**src/rtl/vram_sram_arbiter.sv**
```systemverilog
// vram_sram_arbiter: alternating-priority arbiter between CA write and VGA read ports driving one async 16-bit SRAM
module vram_sram_arbiter #(
  parameter int AVN_AW = 18,
  parameter int AVN_DW = 16
) (
  input  logic              sys_clk,
  input  logic              sys_rst,
  input  logic              ca_avn_write,
  input  logic [AVN_AW-1:0] ca_avn_address,
  input  logic [AVN_DW-1:0] ca_avn_writedata,
  output logic              ca_avn_waitrequest,
  input  logic              vga_avn_read,
  input  logic [AVN_AW-1:0] vga_avn_address,
  output logic              vga_avn_waitrequest,
  output logic [AVN_DW-1:0] vga_avn_readdata,
  output logic              vga_avn_readdatavalid,
  output logic [AVN_AW-1:0] sram_addr,
  output logic [AVN_DW-1:0] sram_dq_write,
  input  logic [AVN_DW-1:0] sram_dq_read,
  output logic              sram_dq_en,
  output logic              sram_ce_n,
  output logic              sram_oe_n,
  output logic              sram_we_n,
  output logic              sram_lb_n,
  output logic              sram_ub_n
);
  typedef enum logic [1:0] {IDLE, RD, WR} state_t;
  state_t state;
  logic last_grant;
  logic grant_rd;
  logic grant_wr;
  always_comb begin
    grant_rd = state == IDLE && vga_avn_read && (!ca_avn_write || last_grant);
    grant_wr = state == IDLE && ca_avn_write && !grant_rd;
  end
  assign vga_avn_waitrequest = !grant_rd;
  assign ca_avn_waitrequest  = !grant_wr;
  // SRAM controls are loaded on grant so they are live exactly in the RD/WR cycle
  always_ff @(posedge sys_clk) begin
    if (sys_rst) begin
      state                 <= IDLE;
      last_grant            <= 1'b1;
      sram_addr             <= '0;
      sram_dq_write         <= '0;
      sram_dq_en            <= 1'b0;
      sram_ce_n             <= 1'b1;
      sram_oe_n             <= 1'b1;
      sram_we_n             <= 1'b1;
      sram_lb_n             <= 1'b1;
      sram_ub_n             <= 1'b1;
      vga_avn_readdata      <= '0;
      vga_avn_readdatavalid <= 1'b0;
    end else begin
      state                 <= grant_rd ? RD : grant_wr ? WR : IDLE;
      vga_avn_readdatavalid <= state == RD;
      if (state == RD) vga_avn_readdata <= sram_dq_read;
      sram_ce_n  <= !(grant_rd || grant_wr);
      sram_lb_n  <= !(grant_rd || grant_wr);
      sram_ub_n  <= !(grant_rd || grant_wr);
      sram_oe_n  <= !grant_rd;
      sram_we_n  <= !grant_wr;
      sram_dq_en <= grant_wr;
      if (grant_rd || grant_wr) last_grant <= grant_wr;
      if (grant_rd) sram_addr <= vga_avn_address;
      if (grant_wr) begin
        sram_addr     <= ca_avn_address;
        sram_dq_write <= ca_avn_writedata;
      end
    end
  end
endmodule

```
**config.mk**
```make
export PLATFORM = ihp-sg13g2
export DESIGN_NAME = vram_sram_arbiter
export DESIGN_NICKNAME = d
export VERILOG_FILES = /design/src/rtl/vram_sram_arbiter.sv
export SDC_FILE = /design/constraint.sdc
export NUM_CORES = 1
export LEC_CHECK = 0
export BUFFER_PORTS_ARGS = -buffer_cell sg13g2_buf_2
export CAP_MARGIN = 30
export CORE_UTILIZATION = 49
export CTS_CLUSTER_DIAMETER = 30
export DETAILED_ROUTE_END_ITERATION = 12
export MAX_ROUTING_LAYER = Metal4
export PLACE_DENSITY = 0.83
export SETUP_SLACK_MARGIN = 0.02
export SLEW_MARGIN = 0
export SYNTH_ARGS = -nofsm -noshare
export SYNTH_HDL_FRONTEND = slang
export SYNTH_SLANG_ARGS = --single-unit
```
**constraint.sdc**
```tcl
create_clock -name sys_clk -period 1.21 [get_ports sys_clk]
set_input_delay 0.242 -clock sys_clk [delete_from_list [all_inputs] [get_ports sys_clk]]
set_output_delay 0.242 -clock sys_clk [all_outputs]
set_load 0.01 [all_outputs]
```
; Word-level counts from Yosys, hierarchy flattened
; Index checks and enable logic that the tools add are counted.
; W data, S select, Z words.
[op_classes]
n_eq_ne = 1
muxes = 4
n_reduce_logical = 13
[ops]
columns = op, count
row1 = $mux W18, 2
row2 = $logic_and A1 B1 Y1, 4
row3 = $logic_not A1 Y1, 4
row4 = $eq A2 B1 Y1 const B, 1
row5 = $logic_not A2 Y1, 1
row6 = $logic_or A1 B1 Y1, 2
row7 = $mux W2, 1
row8 = $reduce_bool A2 Y1, 1
row9 = $reduce_or A2 Y1, 1
row10 = $mux W1, 1
[word_totals]
regBits = 58
out_inout_bits = 59
elab_cells = 29

; Longest topological paths before layout
; Gate-level depths: netlist (run 1).
[logic_depth]
ltp_word = 7
ltp_mapped = 8
depth_no_buf = 5

; Worst setup path before layout (run 1)
; No wires, ideal clock.
[synth_timing]
path_kind = reg-to-output
from = reg state[1]
to = out ca_avn_waitrequest
arrival_ps = 672
required_time_ps = 968
path_slack_ps = 296
path_stages_with_launch = 7
n_path_buf = 3
path_cell_list = dfrbpq_1 nor2_2 and3_1 buf_8 inv_8 buf_16 buf_16
[synth_via]
elab_chain_cells = 6
word_cells_on_any_way = 7
cone_classes = 7 x reduce/logical
[synth_rtl]
columns = element, line_no
row1 = "start, declared", 28  ; state_t state;
row2 = "start signal, assigned", 54  ; state <= grant_rd ? RD : grant_wr ? WR : IDLE;
row3 = $logic_not A2 Y1 (*), "33, 34"
row4 = $logic_and A1 B1 Y1 (2 in series), 33  ; grant_rd = state == IDLE && vga_avn_read && (!ca_avn_write || last_grant);
row5 = $logic_not A1 Y1, 34  ; grant_wr = state == IDLE && ca_avn_write && !grant_rd;
row6 = $logic_and A1 B1 Y1 (*), 34
row7 = $logic_not A1 Y1 (*), 37  ; assign ca_avn_waitrequest = !grant_wr;
row8 = "end, declared", 11  ; output logic ca_avn_waitrequest,
; Every way passes the cells marked *; elsewhere a longest branch is shown, timed or not.

; Final worst setup path (run 1)
[layout_timing]
from = reg state[1]
to = out vga_avn_waitrequest
[layout_via]
elab_chain_cells = 4
[layout_rtl]
columns = element, line_no
row1 = $logic_not A2 Y1, 33
row2 = $logic_and A1 B1 Y1 (2 in series), 33
row3 = $logic_not A1 Y1, 36  ; assign vga_avn_waitrequest = !grant_rd;
row4 = "end, declared", 14  ; output logic vga_avn_waitrequest,
; Every way passes these cells.

==> metrics.cfg, run 1 <==
[outcome]
status=finished with violations
violations=max-fanout violations

[detailed_routing]
drtPass1Iterations=4
via_per_inst=4.93
ant_nets=0
finalWirelength_mm=11.1
drc_errors=0
wire_per_inst_um=22.5
first_iter_violations=210
routed-via-count=2434

[floorplanning]
start_util_pct=50.2
die_w_um=135
core.rowCount=26
die_area_um2=18200
die_height_um=135
core_um2=9770
io_pins=131
num_tap_cells=0

[cts]
h-tree-depth=4
clock-sinks=58
root_buffer=buf_4
clkSlewWorstSetupHoldPaths_ps=30
insertion_delay_ps=320
clockBufferDepth=2
hold_buffers=0
cts_tree=built
numCtsBuffers=17

[sta]
rsz0062_at_grt=true
setup_tns_ps=0
setup_violations=0
period_share_pct=94.9
finalHoldViolCount=0
clock_skew_ps=3.97
fmax_mhz=871
worst_pin_slew_ps=183
period_needed_ps=1150
whs_ps=87.9
slew-limit-headroom_pct=92.7
drv_fanout=1
slew_viol_final=0

[logic_synthesis]
syn_area_per_cell_um2=18.3
synth.top_cells.by_count=nand2_1 (84), dfrbpq_1 (58), a21oi_1 (38)
synth_cells=268
yosysMostFrequentCell=nand2_1
yosysUniqueCellTypes=21
ys_seq_elements=58
syn_area_um2=4900
yosys_warnings=1
yosysTopAreaCell=dfrbpq_1
yosysTopAreaCellShare_pct=57.9
synth_flop_cell=dfrbpq_1
ys_seq_area_share_pct=57.9
yosys-top-cells-area=dfrbpq_1 (58%), nand2_1 (12%), a21oi_1 (7.0%)

[place]
dpl_cell_area_um2=6360
dp_hpwl_mm=9.14
port_buffers=130
gp_congestion=0.648

[worst_setup_path]
slowest_delay_ps=190
end_kind=output pin
crit_type=reg2out
arrival_ps=910
start_kind=register
required_ps=970
timing.rr.end=sram_dq_write[6]$_SDFFE_PP0P_
critPathMaxFanout=3
path_cells=nor2_2 -> buf_1 -> nand3_1 -> buf_2
ff2ff_path_depth=7
r2r_slack_ps=110
r2r-start=state[1]$_SDFF_PP0_
slowest_stage=dfrbpq_2

[cells_and_area]
drive_above_1_share_pct=36.6
syn2layout_area_growth_pct=39.7
stdcell_area_um2=6850
nets=562
fin_util_pct=70.2
n_antenna_cell=0
fillCellCount=503
regArea_um2=2840
multiInputGateArea_um2=1520

[power_and_ir_drop]
p_switching_mw=0.892
pwr-share-seq_pct=57.1
power_frac_comb_pct=11.3
p_leak_nw=220
sw_frac_of_total_pct=18.1
vdd_drop_max_mv=16.2
clkPwrFrac_pct=31.6
powerDensity_nw_per_um2=717
intPower_mw=4.02
total_power_mw=4.91

[global_routing]
grt_max_degree=17
grt-ovfl-total=0
antenna_found_initial=0
grt_util_all_layers_pct=11.6
first_global_vias=2522
grt_pass1_wl_mm=16.5

[worst_hold_path]
holdPathStages=3
min_to=sram_dq_write[5]$_SDFFE_PP0P_
hp-start=ca_avn_writedata[5]
hp-class=in2reg

[job]
drv_cap=0

worst max-delay path by stage:
stage / cells past startpoint / startpoint / endpoint
2_1_floorplan: 6 / state[1]$_SDFF_PP0_ / ca_avn_waitrequest
3_3_place_gp: 6 / vga_avn_read / sram_addr[3]$_SDFFE_PP0P_
3_5_place_dp: 6 / vga_avn_read / sram_addr[12]$_SDFFE_PP0P_
4_1_cts: 4 / state[0]$_SDFF_PP0_ / ca_avn_waitrequest
5_1_grt: 4 / state[1]$_SDFF_PP0_ / ca_avn_waitrequest
6_report: 4 / state[1]$_SDFF_PP0_ / vga_avn_waitrequest
power by group through the flow:
stage	logic (mW)	registers [mW]	clock network, mW
final	0.556	2.81	1.55
after CTS	0.542	2.81	1.57
after global placement	0.521	2.82	0
after global routing	0.618	2.82	1.65
after floorplan	0.312	2.85	0
after detailed placement	0.535	2.83	0
logic make-up after synthesis:
kind of cell	Yosys count	synth area share (%)
AO/OA/AOI/OAI	70	16.4
buffers and inverters	44	11.0
AND/OR/NAND/NOR	95	14.6
flip-flops	58	57.9
other	1	0.148
metrics by stage:
step | setup WS [ps] | instances
6_report | 61.6 | 494
2_1_floorplan | 296 | 325
3_3_place_gp | 59.2 | 464
3_5_place_dp | 10.9 | 464
4_1_cts | 25.0 | 489
5_1_grt | -6.75 | 494
critical path, delay by kind of cell, from the launching register on:
family	cells	cell delay (ps)
simple gates	2	200
buf+inv	2	200
flops	1	190
layer usage:
metal,vias up,routed length [um],track usage (%)
Metal1,1320,-,-
Metal2,1060,6900,24.9
Metal3,54,3910,10.3
Metal4,0,325,0
Metal5,-,0,-
flip-flops by register name, summed over array words and instances, names as in the netlist:
name                   count
vga_avn_readdatavalid      1
sram_dq_write             16
last_grant                 1
sram_oe_n                  1
vga_avn_readdata          16
sram_ub_n                  1
sram_addr                 18
sram_we_n                  1
state                      2
sram_dq_en                 1
what timing repair did:
item,CTS,global route
gates resized for setup,3,3
endpoints found under the setup margin,1,15
setup buffers,2,5
cloned,0,0
pin swaps,2,2
layout make-up:
| cell class | count | area share, % |
|---|---|---|
| sequential | 58 | 41.5 |
| timing repair buffer | 169 | 22.1 |
| clock buffer | 17 | 5.72 |
| inverter | 21 | 1.85 |
| multi-input combinational | 165 | 22.2 |
| tie | 58 | 6.14 |
| clock inverter | 6 | 0.477 |
cells in the final DEF (no fill, tap or decap):
cell type,Yosys,routed
a21oi_1,38,38
a21oi_2,13,13
a221oi_1,18,18
and3_2,0,1
buf_1,10,25
buf_2,2,142
buf_4,3,1
buf_8,4,18
dfrbpq_1,58,56
dfrbpq_2,0,2
inv_1,20,26
inv_8,1,1
nand2_1,84,84
nand2b_1,2,2
nand3_1,1,1
nor2_1,3,3
nor2_2,2,2
nor2b_2,1,1
o21ai_1,1,1
or2_1,1,1
tiehi,1,58
Power figures use the tool's default switching activity.
==> run 2, diff against run 1 <==
--- a/config.mk
+++ b/config.mk
@@ -5,15 +5,15 @@
 export SDC_FILE = /design/constraint.sdc
 export NUM_CORES = 1
 export LEC_CHECK = 0
+export ABC_AREA = 1
 export BUFFER_PORTS_ARGS = -buffer_cell sg13g2_buf_2
 export CAP_MARGIN = 30
-export CORE_UTILIZATION = 49
+export CORE_UTILIZATION = 44
 export CTS_CLUSTER_DIAMETER = 30
 export DETAILED_ROUTE_END_ITERATION = 12
 export MAX_ROUTING_LAYER = Metal4
-export PLACE_DENSITY = 0.83
+export PLACE_DENSITY = 0.79
 export SETUP_SLACK_MARGIN = 0.02
-export SLEW_MARGIN = 0
 export SYNTH_ARGS = -nofsm -noshare
 export SYNTH_HDL_FRONTEND = slang
 export SYNTH_SLANG_ARGS = --single-unit
==> constraint.sdc (replaced) <==
create_clock -name sys_clk -period 1 [get_ports sys_clk]
set_input_delay 0.2 -clock sys_clk [delete_from_list [all_inputs] [get_ports sys_clk]]
set_output_delay 0.2 -clock sys_clk [all_outputs]
set_load 0.01 [all_outputs]
==> metrics.cfg, run 2 <==
[outcome]
status=finished with violations
violations=max-fanout violations, negative setup slack

[floorplanning]
die_area_um2=19600
num_tap_cells=0
die_w_um=140
core.rowCount=27
die_height_um=140
start_util_pct=45.5
core_um2=10600
io_pins=131

[logic_synthesis]
synth_cells=308
synth_flop_cell=dfrbpq_1
syn_area_per_cell_um2=15.7
ys_seq_area_share_pct=58.7
syn_area_um2=4840
ys_seq_elements=58
yosysTopAreaCellShare_pct=58.7
yosys-top-cells-area=dfrbpq_1 (59%), nand2_1 (13%), o21ai_1 (6.0%)
yosysMostFrequentCell=nand2_1
yosysTopAreaCell=dfrbpq_1
yosysUniqueCellTypes=20
yosys_warnings=1
synth.top_cells.by_count=nand2_1 (89), dfrbpq_1 (58), inv_1 (39)

[cells_and_area]
reg_top3=sram_addr x18, sram_dq_write x16, vga_avn_readdata x16
nets=616
mostFrequentLayoutCells=buf_2 (141), nand2_1 (83), tiehi (58)
largest_reg_flops=18
n_antenna_cell=0
drive_above_1_share_pct=35.4
syn2layout_area_growth_pct=52.5
fin_util_pct=69.4
regMostFlops=sram_addr
final_common_cell=buf_2

[power_and_ir_drop]
powerDensity_nw_per_um2=820
power_frac_comb_pct=12.4
pwr-share-seq_pct=56.4
p_switching_mw=1.10
p_leak_nw=255
total_power_mw=6.05
vdd_drop_max_mv=27.0
intPower_mw=4.94
sw_frac_of_total_pct=18.2
clkPwrFrac_pct=31.2

[cts]
clock-sinks=58
cts_tree=built
numCtsBuffers=17
root_buffer=buf_4
clockBufferDepth=2
clkSlewWorstSetupHoldPaths_ps=30
h-tree-depth=4
insertion_delay_ps=330
hold_buffers=0

[global_routing]
grt-ovfl-total=0
grt_util_all_layers_pct=11.1
antenna_found_initial=0
first_global_vias=2761
grt_max_degree=17
grt_pass1_wl_mm=17.3

[sta]
worst_pin_slew_ps=186
period_share_pct=111
finalHoldViolCount=0
setup_violations=37
whs_ps=38.3
slew-limit-headroom_pct=92.6
slew_viol_final=0
fmax_mhz=905
setup_ws_ps=-106
clock_skew_ps=3.91
drv_fanout=1
period_needed_ps=1110
rsz0062_at_grt=true

[worst_setup_path]
r2r_slack_ps=-50
path_cells=nor3_2 -> nand2_2 -> buf_8 -> buf_8
crit_type=reg2out
slowest_stage=dfrbpq_2
end_kind=output pin
critPathMaxFanout=3
critPathTopFamily=simple AND/OR/NAND/NOR gates
slowest_delay_ps=190
required_ps=800
cpMostUsedCell=buf_8
arrival_ps=910
start_kind=register
cp_num_buf_inv=2

[detailed_routing]
finalWirelength_mm=11.6
drc_errors=0
ant_nets=0
routed-via-count=2600
first_iter_violations=158
wire_per_inst_um=21.1
drtPass1Iterations=4
via_per_inst=4.74

[place]
post-place-ws_ps=-64.3
gp_congestion=0.661
port_buffers=130
dp_hpwl_mm=9.15

[worst_hold_path]
hp-class=in2reg

[job]
drv_cap=0

==> run 2: per-layer routing <==
metal	track usage (%)	up-vias	wire (um)	part of all wire, %
Metal5	-	-	0	0
Metal1	-	1445	-	-
Metal2	22.1	1116	7040	61
Metal4	0	0	261	2.3
Metal3	11.1	39	4260	37
==> run 2: through the flow <==
step | setup TNS [ps] | area, um^2 | cells
after floorplan | 0 | 5250 | 365
after global placement | -18.2 | 6690 | 514
after detailed placement | -1500 | 6690 | 514
after CTS | -449 | 7340 | 547
after global routing | -3770 | 7380 | 548
final | -1320 | 7380 | 548
==> run 2: area by class of cell <==
class	count	area [um^2]
inverter	39	216
sequential	58	2850
clock inverter	6	32.7
fill	537	3260
clock buffer	17	392
tie	58	421
multi-input combinational	187	1610
timing repair buffer	183	1860
==> run 2: what timing repair did <==
| action | 4_1_cts | 5_1_grt |
|---|---|---|
| gates resized for setup | 24 | 13 |
| hold endpoints to repair | 0 | 0 |
| endpoints found under the setup margin | 11 | 42 |
| setup buffers | 13 | 3 |
| pin swaps | 4 | 4 |
==> run 2: tightest hold or removal path: cells and delay by family <==
kind,cells,cell delay [ps]
AO/OA/AOI/OAI,1,50
buffers and inverters,2,90
==> run 2: worst paths after layout <==
check / endpoint / cells past startpoint / from
max: ca_avn_waitrequest / 4 / state[1]$_SDFF_PP0_
min: vga_avn_readdata[9]$_SDFFE_PP0P_ / 3 / sram_dq_read[9]
max reg2reg: sram_dq_write[0]$_SDFFE_PP0P_ / 9 / last_grant$_SDFFE_PP1P_
min reg2reg: sram_dq_write[6]$_SDFFE_PP0P_ / 2 / sram_dq_write[6]$_SDFFE_PP0P_
==> run 2: logic make-up (layout without fill, tap and decap cells) <==
| kind of cell | count (synthesis) | in the layout | share of synthesized area [%] |
|---|---|---|---|
| AO/OA/AOI/OAI | 49 | 49 | 9.30 |
| buffers and inverters | 62 | 245 | 8.40 |
| flip-flops | 58 | 58 | 58.7 |
| AND/OR/NAND/NOR | 138 | 138 | 23.4 |
| other | 1 | 58 | 0.150 |
==> run 2: power groups by stage <==
stage | Sequential (mW) | Combinational [mW] | Clock, mW
after detailed placement | 3.44 | 0.665 | 0
after global routing | 3.42 | 0.822 | 2.02
after floorplan | 3.46 | 0.269 | 0
after global placement | 3.43 | 0.652 | 0
final | 3.41 | 0.747 | 1.89
after CTS | 3.41 | 0.734 | 1.93
